$ cat src/rtl/snn_stim_pkg.sv
// ============================================================================
// snn_stim_pkg : shared state encoding and NVM row layout for the stim driver
// Revision     : 1.0
// ============================================================================
`default_nettype none

package snn_stim_pkg;

    localparam int MEM_DW   = 32;
    localparam int CONN_LSB = 0;
    localparam int STIM_LSB = 16;
    localparam int STIM_W   = 16;

    typedef enum logic [2:0] {
        IDLE  = 3'd0,
        SCAN  = 3'd1,
        REQ   = 3'd2,
        APPLY = 3'd3,
        DONE  = 3'd4
    } state_e;

endpackage

`default_nettype wire

$ cat src/rtl/axon_prio_enc.sv
// ============================================================================
// axon_prio_enc : combinational lowest-set-bit encoder over the pending axons
// Revision      : 1.0
// ============================================================================
`default_nettype none

module axon_prio_enc
    import snn_stim_pkg::*;
#(
    parameter int NUM_AXON = 32,
    parameter int AXON_AW  = 5
) (
    input  logic [NUM_AXON-1:0] vec_i,
    output logic [AXON_AW-1:0]  idx_o,
    output logic                any_o
);

    // Descending walk so the lowest set bit is the last assignment to win.
    always_comb begin
        idx_o = '0;
        any_o = |vec_i;
        for (int i = NUM_AXON - 1; i >= 0; i--) begin
            if (vec_i[i]) begin
                idx_o = i[AXON_AW-1:0];
            end
        end
    end

endmodule

`default_nettype wire

$ cat src/rtl/synapse_stim_driver.sv
// ============================================================================
// synapse_stim_driver : walks active axons, fetches synapse rows from NVM and
//                       strobes them into the neuron accumulator.
// Optional build macro: SYNAPSE_STIM_SKIP_ZERO_EN (skip rows with empty mask)
// Revision            : 1.0
// ============================================================================
`default_nettype none

module synapse_stim_driver
    import snn_stim_pkg::*;
#(
    parameter int NUM_AXON   = 32,
    parameter int NUM_NEURON = 16,
    parameter int AXON_AW    = 5
) (
    input  logic                  clk,
    input  logic                  rst_n,
    input  logic [NUM_AXON-1:0]   spike_in,
    input  logic                  spike_in_last,
    input  logic                  spike_in_valid,
    output logic                  spike_in_ready,
    output logic                  mem_req,
    output logic [AXON_AW-1:0]    mem_addr,
    input  logic                  mem_ack,
    input  logic [MEM_DW-1:0]     mem_rdata,
    output logic [STIM_W-1:0]     stimuli,
    output logic [NUM_NEURON-1:0] connection,
    output logic                  enable,
    output logic                  picture_done,
    output logic                  busy
);

    state_e                 state_q, state_d;
    logic [NUM_AXON-1:0]    pending_q, pending_d;
    logic                   last_q, last_d;
    logic [AXON_AW-1:0]     addr_q, addr_d;
    logic [STIM_W-1:0]      stim_q, stim_d;
    logic [NUM_NEURON-1:0]  conn_q, conn_d;

    logic [AXON_AW-1:0]     w_idx;
    logic                   w_any;
    logic [NUM_NEURON-1:0]  w_row_conn;
    logic [STIM_W-1:0]      w_row_stim;

    assign w_row_conn = mem_rdata[CONN_LSB +: NUM_NEURON];
    assign w_row_stim = mem_rdata[STIM_LSB +: STIM_W];

    axon_prio_enc #(
        .NUM_AXON (NUM_AXON),
        .AXON_AW  (AXON_AW)
    ) u_prio_enc (
        .vec_i (pending_q),
        .idx_o (w_idx),
        .any_o (w_any)
    );

    always_ff @(posedge clk or negedge rst_n) begin
        if (!rst_n) begin
            state_q   <= IDLE;
            pending_q <= '0;
            last_q    <= 1'b0;
            addr_q    <= '0;
            stim_q    <= '0;
            conn_q    <= '0;
        end else begin
            state_q   <= state_d;
            pending_q <= pending_d;
            last_q    <= last_d;
            addr_q    <= addr_d;
            stim_q    <= stim_d;
            conn_q    <= conn_d;
        end
    end

    always_comb begin
        state_d   = state_q;
        pending_d = pending_q;
        last_d    = last_q;
        addr_d    = addr_q;
        stim_d    = stim_q;
        conn_d    = conn_q;
        case (state_q)
            IDLE: begin
                if (spike_in_valid) begin
                    pending_d = spike_in;
                    last_d    = spike_in_last;
                    state_d   = SCAN;
                end
            end
            SCAN: begin
                if (w_any) begin
                    addr_d  = w_idx;
                    state_d = REQ;
                end else if (last_q) begin
                    state_d = DONE;
                end else begin
                    state_d = IDLE;
                end
            end
            REQ: begin
                if (mem_ack) begin
                    pending_d[addr_q] = 1'b0;
`ifdef SYNAPSE_STIM_SKIP_ZERO_EN
                    if (w_row_conn == '0) begin
                        state_d = SCAN;
                    end else begin
                        stim_d  = w_row_stim;
                        conn_d  = w_row_conn;
                        state_d = APPLY;
                    end
`else
                    stim_d  = w_row_stim;
                    conn_d  = w_row_conn;
                    state_d = APPLY;
`endif
                end
            end
            APPLY: begin
                state_d = SCAN;
            end
            DONE: begin
                last_d  = 1'b0;
                state_d = IDLE;
            end
            default: begin
                state_d = IDLE;
            end
        endcase
    end

    // Ready is qualified by rst_n so every output reads 0 while reset is held.
    assign spike_in_ready = (state_q == IDLE) && rst_n;
    assign mem_req        = (state_q == REQ);
    assign mem_addr       = addr_q;
    assign enable         = (state_q == APPLY);
    assign picture_done   = (state_q == DONE);
    assign busy           = (state_q != IDLE);
    assign stimuli        = stim_q;
    assign connection     = conn_q;

endmodule

`default_nettype wire

$ cat config.mk
export PLATFORM = asap7
export DESIGN_NAME = synapse_stim_driver
export DESIGN_NICKNAME = d
export VERILOG_FILES = /design/src/rtl/snn_stim_pkg.sv /design/src/rtl/axon_prio_enc.sv /design/src/rtl/synapse_stim_driver.sv
export SDC_FILE = /design/constraint.sdc
export NUM_CORES = 1
export LEC_CHECK = 0
export BUFFER_PORTS_ARGS = -buffer_cell BUFx4_ASAP7_75t_R
export CORE_ASPECT_RATIO = 1.4
export CORE_MARGIN = 1.5
export CORE_UTILIZATION = 59
export CORNER = BC
export CTS_CLUSTER_DIAMETER = 20
export DETAILED_ROUTE_END_ITERATION = 8
export GPL_TIMING_DRIVEN = 0
export HOLD_SLACK_MARGIN = 15.0
export PLACE_DENSITY = 0.87
export SYNTH_ARGS = -nofsm -noshare
export SYNTH_HDL_FRONTEND = slang
export SYNTH_HIERARCHICAL = 1
export SYNTH_MINIMUM_KEEP_SIZE = 0
export SYNTH_SLANG_ARGS = --single-unit
export TNS_END_PERCENT = 1
$ cat constraint.sdc
# times in ps, capacitances in fF
create_clock -name clk -period 347 [get_ports clk]
set_input_delay 52.05 -clock clk [delete_from_list [all_inputs] [get_ports clk]]
set_output_delay 52.05 -clock clk [all_outputs]
set_load 10 [all_outputs]
-- Word level (Yosys, flattened, before mapping)
Index checks and enable logic that the tools add are counted.
- flip-flop bits (word level): 73
- input port bits: 69
- output and inout port bits: 42
- logic and storage cells: 72
- magnitude comparators: 2
- equality and inequality tests: 6
- multiplexer cells: 44
- bitwise gates (word level): 2
- reduce and logical (&&, ||, !) cells: 12
- operators by type and width (operator ; count):
    two-way mux 5 bit ; 32
    two-way mux 32 bit ; 2
    case mux 32 bit (2 select lines) ; 1
    AND 32 bit ; 1
    inverter 32 bit ; 1
    OR reduction 32 bit ; 1
    two-way mux 3 bit ; 4
    case mux 3 bit (4 select lines) ; 1
    AND reduction 2 bit ; 4
    equality test 3 x 2 -> 1 bit (second input constant) ; 2
    less-than comparator 5 x 6 -> 1 bit (second input constant) ; 1
    demux 1 bit (select 5 bit) ; 1
    greater-or-equal comparator 5 x 1 -> 1 bit (second input constant) ; 1
    nonzero test 2 bit ; 2
    equality test 3 x 1 -> 1 bit (second input constant) ; 1
    equality test 3 bit (second input constant) ; 1
    logical NOT 3 bit ; 1
    AND reduction 3 bit ; 1
    nonzero test 3 bit ; 1
    logical AND 1 bit ; 2
    two-way mux 1 bit ; 2
    != test 2 x 1 -> 1 bit (second input constant) ; 1
    != test 2 bit (second input constant) ; 1
    case mux 1 bit (2 select lines) ; 1

-- Logic depth before layout (Yosys ltp)
Gate-level depths: netlist (run 1).
- depth after elaboration: 32
- depth in mapped cells: 10
- depth with buffers taken out: 10

-- Cells and area by module
Netlist (run 1), hierarchy kept.
- modules (own cells, without submodules) (module ; times used ; cells an instance ; area each (µm²) ; sequential area each (µm²)):
    synapse_stim_driver ; 1 ; 342 ; 54.077 ; 27.673
    axon_prio_enc ; 1 ; 76 ; 6.736 ; 0.000

-- Worst setup path before layout (run 1)
OpenSTA, ideal clock, no wires.
- path kind: reg2reg
- start: reg pending_q[4]
- end: reg addr_q[1] (netlist: mem_addr[1])
- setup time: 14.7 ps
- arrival: 221.5 ps
- data required time: 332.3 ps
- slack: 110.8 ps
- cell stages (with the launch flop): 11
- path buffers: 1
- clock period less this slack: 236.2 ps
- path through: DFFASRHQNx1 > INVx1 > OR4x2 > OR5x1 > NOR2x1 > AND3x1 > INVx1 > AND4x1 > BUFx3 > NOR2x1 > AO21x1
- elaborated cells on any way between the ends: 7
- those cells by class: mux: 5; reduce/logical: 2
- RTL lines (what ; line ; source):
    start, declared ; synapse_stim_driver.sv:34 ; logic [NUM_AXON-1:0] pending_q, pending_d;
    start signal, assigned ; synapse_stim_driver.sv:67 ; pending_q <= pending_d;
    OR reduction 32 bit ; axon_prio_enc.sv:21 ; any_o = |vec_i;
    via w_any ; synapse_stim_driver.sv:41 ; logic w_any;
    AND reduction 2 bit (no source line) ; -- ;
    end signal, assigned ; synapse_stim_driver.sv:69 ; addr_q <= addr_d;
    end, declared ; synapse_stim_driver.sv:36 ; logic [AXON_AW-1:0] addr_q, addr_d;
The timed path passes the listed nets, and every way through them passes these cells.
A chain may end at the register's enable or synchronous reset.

-- Worst setup path in the final report (run 1)
Same ends and word-level chain as after synthesis.

==> impl_metrics.env, run 1 <==
export IMPL_outcome="finished, final reports clean"
export IMPL_grt_ovfl_total=0
export IMPL_numPortBuffers=110
export IMPL_grt_setup_unrepaired="false"
export IMPL_crit_path_max_fanout=10
export IMPL_synth_xor_area_share_pct=0
export IMPL_synth_fa_ha_area_share_pct=0
export IMPL_post_synth_cell_area_avg_sq_um=0.145
export IMPL_timing_setup_critical_path_class="flip-flop to flip-flop"
export IMPL_required_time_reported_for_the_critical_path_endpoint_ps=381
export IMPL_placed_cell_area_sq_um=77.8
export IMPL_finalNetCount=680
export IMPL_post_route_worst_setup_slack_ps=83.4
export IMPL_cts_tree="built"
export IMPL_cts_htree_levels=3
export IMPL_die_area_sq_um=174
export IMPL_via_per_instance_ratio=6.68
export IMPL_areaGrowthSynthToFinish_pct=30.7
export IMPL_total_area_of_multi_input_combinational_cells_sq_um=26.3
export IMPL_netlist_instances=418
export IMPL_cts_root_buf="BUFx4_ASAP7_75t_R"
export IMPL_synthDistinctLibCells=30
export IMPL_synth_area_leaders="DFFASRHQNx1_ASAP7_75t_R, AOI211x1_ASAP7_75t_R, AO221x1_ASAP7_75t_R"
export IMPL_pin_count_of_the_biggest_net_entering_global_routing=75
export IMPL_clockBufferDepth=2
export IMPL_preCtsSetupSlack_ps=92.4
export IMPL_final_layout_size_suffix_gt1_share_pct=33.8
export IMPL_synth_area_sq_um=60.8
export IMPL_floorplan_initialDensity_pct=60.0
export IMPL_final_max_slew_viol_count=0
export IMPL_synth_seq_area_share_pct=45.5
export IMPL_numClockSinks=73
export IMPL_tightestPinTransition_ps=150
export IMPL_insertion_delay_ps=48
export IMPL_violation_count_after_the_first_detailed_route_iteration=142
export IMPL_grt_first_pass_wirelength_mm=2.21
export IMPL_power_share_sequential_pct=30.6
export IMPL_worst_setup_ep_type="flip-flop"
export IMPL_comb_power_share_pct=59.1
export IMPL_worst_ep_arrival_time_ps=297
export IMPL_cts_resized_gates=0
export IMPL_antenna_cells=0
export IMPL_vias=4705
export IMPL_report_power_total_uw=2130
export IMPL_synth_ff_type="DFFASRHQNx1_ASAP7_75t_R"
export IMPL_detailedPlacementHpwl_mm=1.12
export IMPL_report_final_setup_viol=0
export IMPL_timing_hold_worst_class="input pin to async pin"
export IMPL_power_switching_fraction_pct=46.1
export IMPL_post_route_min_period_ps=264
export IMPL_yosys_cell_count_top_type="INVx1_ASAP7_75t_R"
export IMPL_post_route_setup_tns_ps=0
export IMPL_fp_coreArea_sq_um=101
export IMPL_clkTransAtPathRegs_ps=19
export IMPL_final_antenna_net_count=0
export IMPL_drt_pass1_iter_count=4
export IMPL_p_sw_uw=984
export IMPL_final_cell_count_no_fill=704
export IMPL_wl_m3_um=745
export IMPL_route_m4_wl_um=145
export IMPL_crit_path_start_kind="flip-flop"
export IMPL_area_of_all_sequential_standard_cells_sq_um=27.7
export IMPL_fillers=493
export IMPL_synth_compound_area_share_pct=28.3
export IMPL_synth_simple_gate_area_share_pct=14.9
export IMPL_num_rows=44
export IMPL_globalRouteTotalUtil_pct=9.83
export IMPL_first_global_vias=4461
export IMPL_m2_length_um=450
export IMPL_postSynthRegisterBits=73
export IMPL_die_w_um=11.6
export IMPL_timing_max_cap_violations=0
export IMPL_power_density_nw_per_um2=26800
export IMPL_cts_post_setup_buffers_inserted=0
export IMPL_netlist_area_leader_share_pct=45.5
export IMPL_design_portCount=111
export IMPL_post_cts_hold_buffer_count=0
export IMPL_wl_per_cell_um=2.01
export IMPL_hold_violation_total_from_the_final_report=0
export IMPL_max_slew_margin_rel_pct=53.1
export IMPL_total_leakage_power_uw=0.0360
export IMPL_peakVddDrop_v=0.00629
export IMPL_layout_worst_path_cycle_share_pct=76.0
export IMPL_drt_wl_total_mm=1.41
export IMPL_synthArstFlopShare_pct=100
export IMPL_remaining_drc_errors=0
export IMPL_globalplace_congestion=0.549
export IMPL_p_int_uw=1150
export IMPL_synth_area_leader_cell="DFFASRHQNx1_ASAP7_75t_R"
export IMPL_die_h_um=15.0
export IMPL_post_route_cell_area_sq_um=79.5
export IMPL_synth_comb_area_leader="compound AO/OA/AOI/OAI gates"
export IMPL_yosys_top_cells_count="INVx1_ASAP7_75t_R, DFFASRHQNx1_ASAP7_75t_R, NOR2x1_ASAP7_75t_R, AOI211x1_ASAP7_75t_R, AO221x1_ASAP7_75t_R"
export IMPL_worst_clk_skew_ps=3.72
export IMPL_tritoncts_num_buffers=9
export IMPL_fmax_ghz=3.79
export IMPL_yosysWarningCount=33
export IMPL_place_detailed_instances=688
export IMPL_clockPowerShare_pct=10.3
[critical path, stage by stage, from the launching register on]
cell,delay (ps)
DFFASRHQNx1_ASAP7_75t_R,47
INVx1_ASAP7_75t_R,20
OR4x2_ASAP7_75t_R,37
OR5x1_ASAP7_75t_R,39
NOR2x1_ASAP7_75t_R,13
AND3x1_ASAP7_75t_R,19
INVx1_ASAP7_75t_R,9
AND4x1_ASAP7_75t_R,18
BUFx3_ASAP7_75t_R,22
NOR2x1_ASAP7_75t_R,10
AO21x1_ASAP7_75t_R,13
[metal layers]
metal / vias up / global-route usage (%) / share of wire, %
M1: 1738 / - / -
M2: 2514 / 19.5 / 32
M3: 380 / 21.7 / 53
M4: 73 / 2.57 / 10
M5: 0 / 3.88 / 5.1
M6: 0 / 0 / 0
M7: - / 0 / 0
[final timing paths]
check	from	slack (ps)	cells past startpoint	endpoint
worst max-delay path	pending_q[4]	83	10	mem_addr[1]
worst min-delay path	rst_n	20	1	stimuli[8]
worst max register to register	pending_q[4]	83	10	mem_addr[1]
worst min register to register	stimuli[7]	53	2	stimuli[7]
max in group asynchronous	rst_n	285	1	pending_q[18]
min in group clk	mem_rdata[1]	21	2	connection[1]
[cells by family after synthesis]
| group | Yosys count |
|---|---|
| other cells | 1 |
| buf+inv | 113 |
| compound gates | 131 |
| flops | 73 |
| simple gates | 100 |
[layout make-up]
cell class,instances,share of cell area (%)
flip-flops and latches,73,34.8
tie cells,73,4.02
multi-input cells,231,33.1
clock inverters,5,0.587
well taps,88,3.23
plain buffers,22,3.41
inverters,91,5.17
clock buffers,11,1.60
repair buffers,110,14.1
[power groups by stage]
stage                     Clock (uW)  Sequential (uW)  Combinational, uW
after global routing             230              660               1300
final                            220              652               1260
after CTS                        221              652               1260
after floorplan                    0              647                993
after global placement             0              656               1240
after detailed placement           0              660               1260
[flip-flops by register name (all words and copies together), names as in the netlist]
register and cells:
stimuli 16, state_q 3, pending_q 32, mem_addr 5
last_q 1, connection 16
[cells in the final DEF, fill, tap and decap left out, drive strengths merged]
cell and n:
AND4 3, AO221 32, DFFASRHQN 73, TIEHI 73, AOI21 7, AOI211 34
AND2 7, INV 96, OA211 4, OR2 6, AND3 15, AOI221 1
OA21 4, OR5 3, OR4 4, AO21 49, OR3 9, NOR2 53
BUF 143
[metrics by stage]
stage                     util, %  hold slack (ps)
after floorplan                 -             35.1
after global placement       76.7             51.7
after detailed placement     76.7             52.0
after CTS                    78.4             19.7
after global routing         78.4             17.5
final                        78.4             20.4
No activity file was read; power rests on OpenSTA's default activity.
==> run 2: changes to the inputs <==
--- a/config.mk
+++ b/config.mk
@@ -8,13 +8,13 @@
 export BUFFER_PORTS_ARGS = -buffer_cell BUFx4_ASAP7_75t_R
 export CORE_ASPECT_RATIO = 1.4
 export CORE_MARGIN = 1.5
-export CORE_UTILIZATION = 59
+export CORE_UTILIZATION = 55
 export CORNER = BC
 export CTS_CLUSTER_DIAMETER = 20
 export DETAILED_ROUTE_END_ITERATION = 8
 export GPL_TIMING_DRIVEN = 0
 export HOLD_SLACK_MARGIN = 15.0
-export PLACE_DENSITY = 0.87
+export PLACE_DENSITY = 0.82
 export SYNTH_ARGS = -nofsm -noshare
 export SYNTH_HDL_FRONTEND = slang
 export SYNTH_HIERARCHICAL = 1
==> constraint.sdc (replaced) <==
# times in ps, capacitances in fF
create_clock -name clk -period 275 [get_ports clk]
set_input_delay 41.25 -clock clk [delete_from_list [all_inputs] [get_ports clk]]
set_output_delay 41.25 -clock clk [all_outputs]
set_load 10 [all_outputs]
==> run 2 against run 1 <==
Compared with the run above: routed wire length increased by 4.9%; count of clock-buffer cells in the layout increased by 3; hold slack improved by 0.86 ps; sequential power increased by 26%; largest cell class unchanged; largest power group unchanged.
==> impl_metrics.env, run 2 (same netlist as run 1, synthesis figures left out) <==
export IMPL_outcome="finished, final reports clean"
export IMPL_die_w_um=11.9
export IMPL_grt_ovfl_total=0
export IMPL_worst_clk_skew_ps=3.44
export IMPL_pin_count_of_the_biggest_net_entering_global_routing=75
export IMPL_globalplace_congestion=0.535
export IMPL_clkTransAtPathRegs_ps=17
export IMPL_post_route_setup_tns_ps=0
export IMPL_post_route_worst_setup_slack_ps=19.7
export IMPL_first_global_vias=4805
export IMPL_crit_start="pending_q[4]"
export IMPL_numPortBuffers=110
export IMPL_antenna_cells=0
export IMPL_via_per_instance_ratio=6.38
export IMPL_crit_path_max_fanout=10
export IMPL_violation_count_after_the_first_detailed_route_iteration=168
export IMPL_numClockSinks=73
export IMPL_m2_length_um=471
export IMPL_layout_worst_path_cycle_share_pct=92.8
export IMPL_finalNetCount=746
export IMPL_peakVddDrop_v=0.00925
export IMPL_die_h_um=15.4
export IMPL_remaining_drc_errors=0
export IMPL_clockBufferDepth=2
export IMPL_post_route_min_period_ps=255
export IMPL_cts_htree_levels=3
export IMPL_fmax_ghz=3.92
export IMPL_wl_per_cell_um=1.92
export IMPL_largest_register_ff_count=32
export IMPL_grt_first_pass_wirelength_mm=2.36
export IMPL_detailedPlacementHpwl_mm=1.11
export IMPL_die_area_sq_um=184
export IMPL_preCtsSetupSlack_ps=24.8
export IMPL_globalRouteTotalUtil_pct=9.96
export IMPL_wl_m3_um=774
export IMPL_fillers=480
export IMPL_insertion_delay_ps=47
export IMPL_crit_path_start_kind="flip-flop"
export IMPL_timing_max_cap_violations=0
export IMPL_layout_cells_most_common="BUFx4_ASAP7_75t_R"
export IMPL_floorplan_initialDensity_pct=56.5
export IMPL_timing_setup_critical_path_class="flip-flop to flip-flop"
export IMPL_cts_post_setup_buffers_inserted=0
export IMPL_required_time_reported_for_the_critical_path_endpoint_ps=307
export IMPL_hold_violation_total_from_the_final_report=0
export IMPL_grt_setup_unrepaired="false"
export IMPL_design_portCount=111
export IMPL_regMostFlops="pending_q"
export IMPL_drt_pass1_iter_count=4
export IMPL_final_max_slew_viol_count=0
export IMPL_tightestPinTransition_ps=159
export IMPL_timing_hold_worst_class="input pin to async pin"
export IMPL_total_leakage_power_uw=0.0391
export IMPL_fp_coreArea_sq_um=108
export IMPL_num_rows=45
export IMPL_worst_setup_ep_type="flip-flop"
export IMPL_cts_tree="built"
export IMPL_reg2reg_from="pending_q[4]"
export IMPL_max_slew_margin_rel_pct=50.2
export IMPL_final_layout_size_suffix_gt1_share_pct=40.2
export IMPL_route_m4_wl_um=169
export IMPL_cts_root_buf="BUFx4_ASAP7_75t_R"
export IMPL_final_antenna_net_count=0
export IMPL_report_final_setup_viol=0
export IMPL_worst_r2r_path_depth=10
export IMPL_drt_wl_total_mm=1.48
export IMPL_power_density_nw_per_um2=32500
export IMPL_areaGrowthSynthToFinish_pct=39.2
export IMPL_tritoncts_num_buffers=9
export IMPL_vias=4927
export IMPL_worst_ep_arrival_time_ps=288
export IMPL_layout_common_cells="BUFx4_ASAP7_75t_R, INVx1_ASAP7_75t_R, BUFx2_ASAP7_75t_R, DFFASRHQNx1_ASAP7_75t_R, TIEHIx1_ASAP7_75t_R"
## run 2: cell count changes in the layout (fill, tap and decap cells not counted)
cell                previous run  this run
BUFx2_ASAP7_75t_R              6        73
BUFx12_ASAP7_75t_R             0         2
INVx5_ASAP7_75t_R              3         1
INVx3_ASAP7_75t_R              2         1
## run 2: worst max-delay path, cell delays in order (launching register included)
cell and delay (ps):
DFFASRHQNx1_ASAP7_75t_R 46, INVx1_ASAP7_75t_R 18, OR4x2_ASAP7_75t_R 36, OR5x1_ASAP7_75t_R 38
NOR2x1_ASAP7_75t_R 12, AND3x1_ASAP7_75t_R 19, INVx1_ASAP7_75t_R 9, AND4x1_ASAP7_75t_R 17
BUFx3_ASAP7_75t_R 21, NOR2x1_ASAP7_75t_R 9, AO21x1_ASAP7_75t_R 12
## run 2: power by group
group,internal [uW],switching [uW]
sequential,678,145
clock,169,143
combinational,663,949
## run 2: final cells by class
type / instances / area (sq um) / share of cell area, %
flip-flops and latches: 73 / 27.7 / 32.7
multi-input cells: 231 / 26.3 / 31.0
repair buffers: 176 / 16.0 / 19.0
inverters: 91 / 4.11 / 4.86
tie cells: 73 / 3.19 / 3.77
plain buffers: 22 / 2.71 / 3.20
well taps: 90 / 2.62 / 3.10
clock buffers: 14 / 1.81 / 2.14
clock inverters: 2 / 0.190 / 0.224
## run 2: repair_timing
item	CTS	global route
gates resized for setup	0	0
hold endpoints to repair	64	6
hold buffers	64	2
endpoints found under the setup margin	0	0
## run 2: final timing paths
check                           endpoint  slack (ps)
max                          mem_addr[3]          20
min                           stimuli[9]          21
max reg2reg                  mem_addr[3]          20
min reg2reg                 pending_q[9]          52
max in group asynchronous  pending_q[16]         209
min in group clk              stimuli[7]          23
## run 2: layer usage
metal / global-route usage (%) / vias to the layer above / part of all wire [%]
M1: - / 1870 / -
M2: 20.6 / 2650 / 32
M3: 21.6 / 351 / 52
M4: 2.31 / 56 / 11
M5: 3.73 / 0 / 4.5
M6: 0 / 0 / 0
M7: 0 / - / 0
## run 2: per-stage QoR
| stage | instances | hold slack [ps] | utilization, % | area (sq um) | total power [uW] |
|---|---|---|---|---|---|
| 2_1_floorplan | 490 | 24.3 | - | 64.0 | 2070 |
| 3_3_place_gp | 690 | 51.7 | 72.3 | 77.8 | 2400 |
| 3_5_place_dp | 690 | 51.8 | 72.3 | 77.8 | 2420 |
| 4_1_cts | 770 | 15.0 | 78.5 | 84.5 | 2750 |
| 5_1_grt | 772 | 20.2 | 78.6 | 84.6 | 2830 |
| 6_report | 772 | 21.2 | 78.6 | 84.6 | 2750 |
==> run 3: changes to the inputs <==
--- a/config.mk
+++ b/config.mk
@@ -5,10 +5,11 @@
 export SDC_FILE = /design/constraint.sdc
 export NUM_CORES = 1
 export LEC_CHECK = 0
+export ABC_AREA = 1
 export BUFFER_PORTS_ARGS = -buffer_cell BUFx4_ASAP7_75t_R
 export CORE_ASPECT_RATIO = 1.4
 export CORE_MARGIN = 1.5
-export CORE_UTILIZATION = 55
+export CORE_UTILIZATION = 56
 export CORNER = BC
 export CTS_CLUSTER_DIAMETER = 20
 export DETAILED_ROUTE_END_ITERATION = 8
==> run 3 against run 2 <==
Compared with the run above: largest cell class is now multi-input gates; combinational power increased by 29%; routed wire length rose by 4.5%; worst setup slack lost 7.7 ps; final cell count up 8.3%; clock power decreased by 12%; register-to-register slack got worse by 8 ps; first-iteration DRC count down 40%; synthesized area is 14% higher; design area up 4.3%; largest power group unchanged; highest routed layer unchanged.
==> impl_metrics.env, run 3 <==
export IMPL_postSynthRegisterBits=73
export IMPL_design_portCount=111
export IMPL_tightestPinTransition_ps=202
export IMPL_required_time_reported_for_the_critical_path_endpoint_ps=234
export IMPL_drt_wl_total_mm=1.55
export IMPL_fmax_ghz=3.80
export IMPL_report_final_setup_viol=0
export IMPL_total_area_of_multi_input_combinational_cells_sq_um=34.2
export IMPL_synthDistinctLibCells=28
export IMPL_first_global_vias=5261
export IMPL_worst_setup_ep_type="primary output"
export IMPL_globalRouteTotalUtil_pct=9.71
export IMPL_remaining_drc_errors=0
export IMPL_post_synth_cell_area_avg_sq_um=0.128
export IMPL_netlist_instances=541
export IMPL_insertion_delay_ps=48
export IMPL_fillers=668
export IMPL_cts_htree_levels=3
export IMPL_fp_coreArea_sq_um=121
export IMPL_die_w_um=12.4
export IMPL_outcome="finished, final reports clean"
export IMPL_crit_path_start_kind="flip-flop"
export IMPL_globalplace_congestion=0.565
export IMPL_worst_clk_skew_ps=3.70
export IMPL_grt_setup_unrepaired="false"
export IMPL_finalNetCount=804
export IMPL_clockBufferDepth=2
export IMPL_peakVddDrop_v=0.00844
export IMPL_post_route_setup_tns_ps=0
export IMPL_detailedPlacementHpwl_mm=1.22
export IMPL_yosys_top_cells_count="INVx1_ASAP7_75t_R, OAI21x1_ASAP7_75t_R, DFFASRHQNx1_ASAP7_75t_R, AOI21x1_ASAP7_75t_R, AO21x1_ASAP7_75t_R"
export IMPL_timing_hold_worst_class="input pin to async pin"
export IMPL_cts_resized_gates=0
export IMPL_largest_register_ff_count=32
export IMPL_grt_ovfl_total=0
export IMPL_area_of_all_sequential_standard_cells_sq_um=27.7
export IMPL_final_layout_size_suffix_gt1_share_pct=27.6
export IMPL_cts_tree="built"
export IMPL_areaGrowthSynthToFinish_pct=27.7
export IMPL_crit_path_max_fanout=10
export IMPL_grt_first_pass_wirelength_mm=2.54
export IMPL_wl_per_cell_um=1.85
export IMPL_timing_max_cap_violations=0
export IMPL_via_per_instance_ratio=6.33
export IMPL_antenna_cells=0
export IMPL_numPortBuffers=109
export IMPL_timing_setup_critical_path_class="flip-flop to primary output"
export IMPL_netlist_area_leader_share_pct=40.0
export IMPL_cts_root_buf="BUFx4_ASAP7_75t_R"
export IMPL_synth_area_leaders="DFFASRHQNx1_ASAP7_75t_R, OAI21x1_ASAP7_75t_R, AOI21x1_ASAP7_75t_R"
export IMPL_die_area_sq_um=200
export IMPL_num_rows=48
export IMPL_synth_area_sq_um=69.1
export IMPL_regMostFlops="pending_q"
export IMPL_yosysWarningCount=33
export IMPL_final_cell_count_no_fill=836
export IMPL_yosys_cell_count_top_type="INVx1_ASAP7_75t_R"
export IMPL_numClockSinks=73
export IMPL_synth_seq_area_share_pct=40.0
export IMPL_synthArstFlopShare_pct=100
export IMPL_synth_area_leader_cell="DFFASRHQNx1_ASAP7_75t_R"
export IMPL_violation_count_after_the_first_detailed_route_iteration=101
export IMPL_floorplan_initialDensity_pct=57.1
export IMPL_vias=5294
export IMPL_drt_pass1_iter_count=4
export IMPL_final_max_slew_viol_count=0
export IMPL_power_density_nw_per_um2=35200
export IMPL_clkTransAtPathRegs_ps=19
export IMPL_worst_ep_arrival_time_ps=222
export IMPL_layout_worst_path_cycle_share_pct=95.7
export IMPL_post_route_cell_area_sq_um=88.2
export IMPL_post_route_min_period_ps=263
export IMPL_total_leakage_power_uw=0.0417
export IMPL_placed_cell_area_sq_um=86.2
export IMPL_worst_hold_check_slack_ps=10.8
export IMPL_layout_common_cells="BUFx4_ASAP7_75t_R, INVx1_ASAP7_75t_R, OAI21x1_ASAP7_75t_R"
export IMPL_die_h_um=16.1
export IMPL_tritoncts_num_buffers=9
export IMPL_hold_violation_total_from_the_final_report=0
export IMPL_layout_cells_most_common="BUFx4_ASAP7_75t_R"
export IMPL_place_detailed_instances=818
export IMPL_pin_count_of_the_biggest_net_entering_global_routing=75
export IMPL_final_antenna_net_count=0
export IMPL_synth_ff_type="DFFASRHQNx1_ASAP7_75t_R"
export IMPL_max_slew_margin_rel_pct=37.0
[run 3: cell count changes in the layout (fill, tap and decap cells not counted), sizes merged, moves of 4 or more]
cell	before	now
AND2	7	33
AND3	15	38
AO21	49	39
AO221	32	0
AOI21	7	67
AOI211	34	2
BUF	212	151
INV	93	110
NAND2	0	30
NOR2	53	25
NOR3	0	4
OAI21	0	78
OR2	6	1
OR3	9	0
[run 3: power breakdown]
part	total [uW]	internal (uW)	switching [uW]
clock network	276	120	156
logic	2070	706	1370
registers	755	649	107
total	3100	1470	1630
[run 3: final timing paths]
kind                       slack [ps]            end          start  cells past startpoint
max in group asynchronous         199  connection[6]          rst_n                      2
setup / recovery                   12        mem_req     state_q[2]                      6
hold reg to reg                    48     stimuli[5]     stimuli[5]                      2
setup reg to reg                   12    mem_addr[0]  pending_q[30]                     19
hold / removal                     11  pending_q[13]          rst_n                      2
min in group clk                   19  connection[3]   mem_rdata[3]                      3
[run 3: stage by stage]
step / total power [uW] / setup WS [ps] / utilization, %
floorplan: 2450 / 31.7 / -
global placement: 2810 / 18.2 / 71.2
detailed placement: 2840 / 17.0 / 71.2
CTS: 3110 / 12.4 / 72.8
global route: 3210 / 1.11 / 72.9
finish: 3100 / 12.0 / 72.9
[run 3: area by class of cell]
class / count / area share [%]
tap: 96 / 3.17
clock buffer: 11 / 1.39
sequential: 73 / 31.4
inverter: 106 / 5.44
tie: 73 / 3.62
clock inverter: 5 / 0.744
buffer: 29 / 2.74
multi-input combinational: 332 / 38.7
timing repair buffer: 111 / 12.8
[run 3: repair_timing]
action / in CTS / in global routing
hold buffers: 0 / 1
setup buffers: 1 / 0
endpoints found under the hold margin: 0 / 9
endpoints found under the setup margin: 1 / 0
[run 3: kinds of logic after synthesis]
group,after synthesis,share of synthesized area [%]
AO/OA/AOI/OAI,191,30.7
buffers and inverters,135,10.4
other,1,0.0633
AND/OR/NAND/NOR,141,18.8
flip-flops,73,40.0
[run 3: critical path, stage by stage (launching register included)]
cell and delay, ps:
DFFASRHQNx1_ASAP7_75t_R 41, BUFx3_ASAP7_75t_R 20, NAND2x2_ASAP7_75t_R 14, NOR2x2_ASAP7_75t_R 11, BUFx6f_ASAP7_75t_R 18, BUFx2_ASAP7_75t_R 29
BUFx4_ASAP7_75t_R 36
[run 3: layer usage]
layer	GRT usage (%)	wire [um]	part of all wire, %
M4	4.59	170	11
M2	18.6	493	32
M5	3.20	70	4.5
M7	0	0	0
M3	20.9	815	53
M6	0	0	0
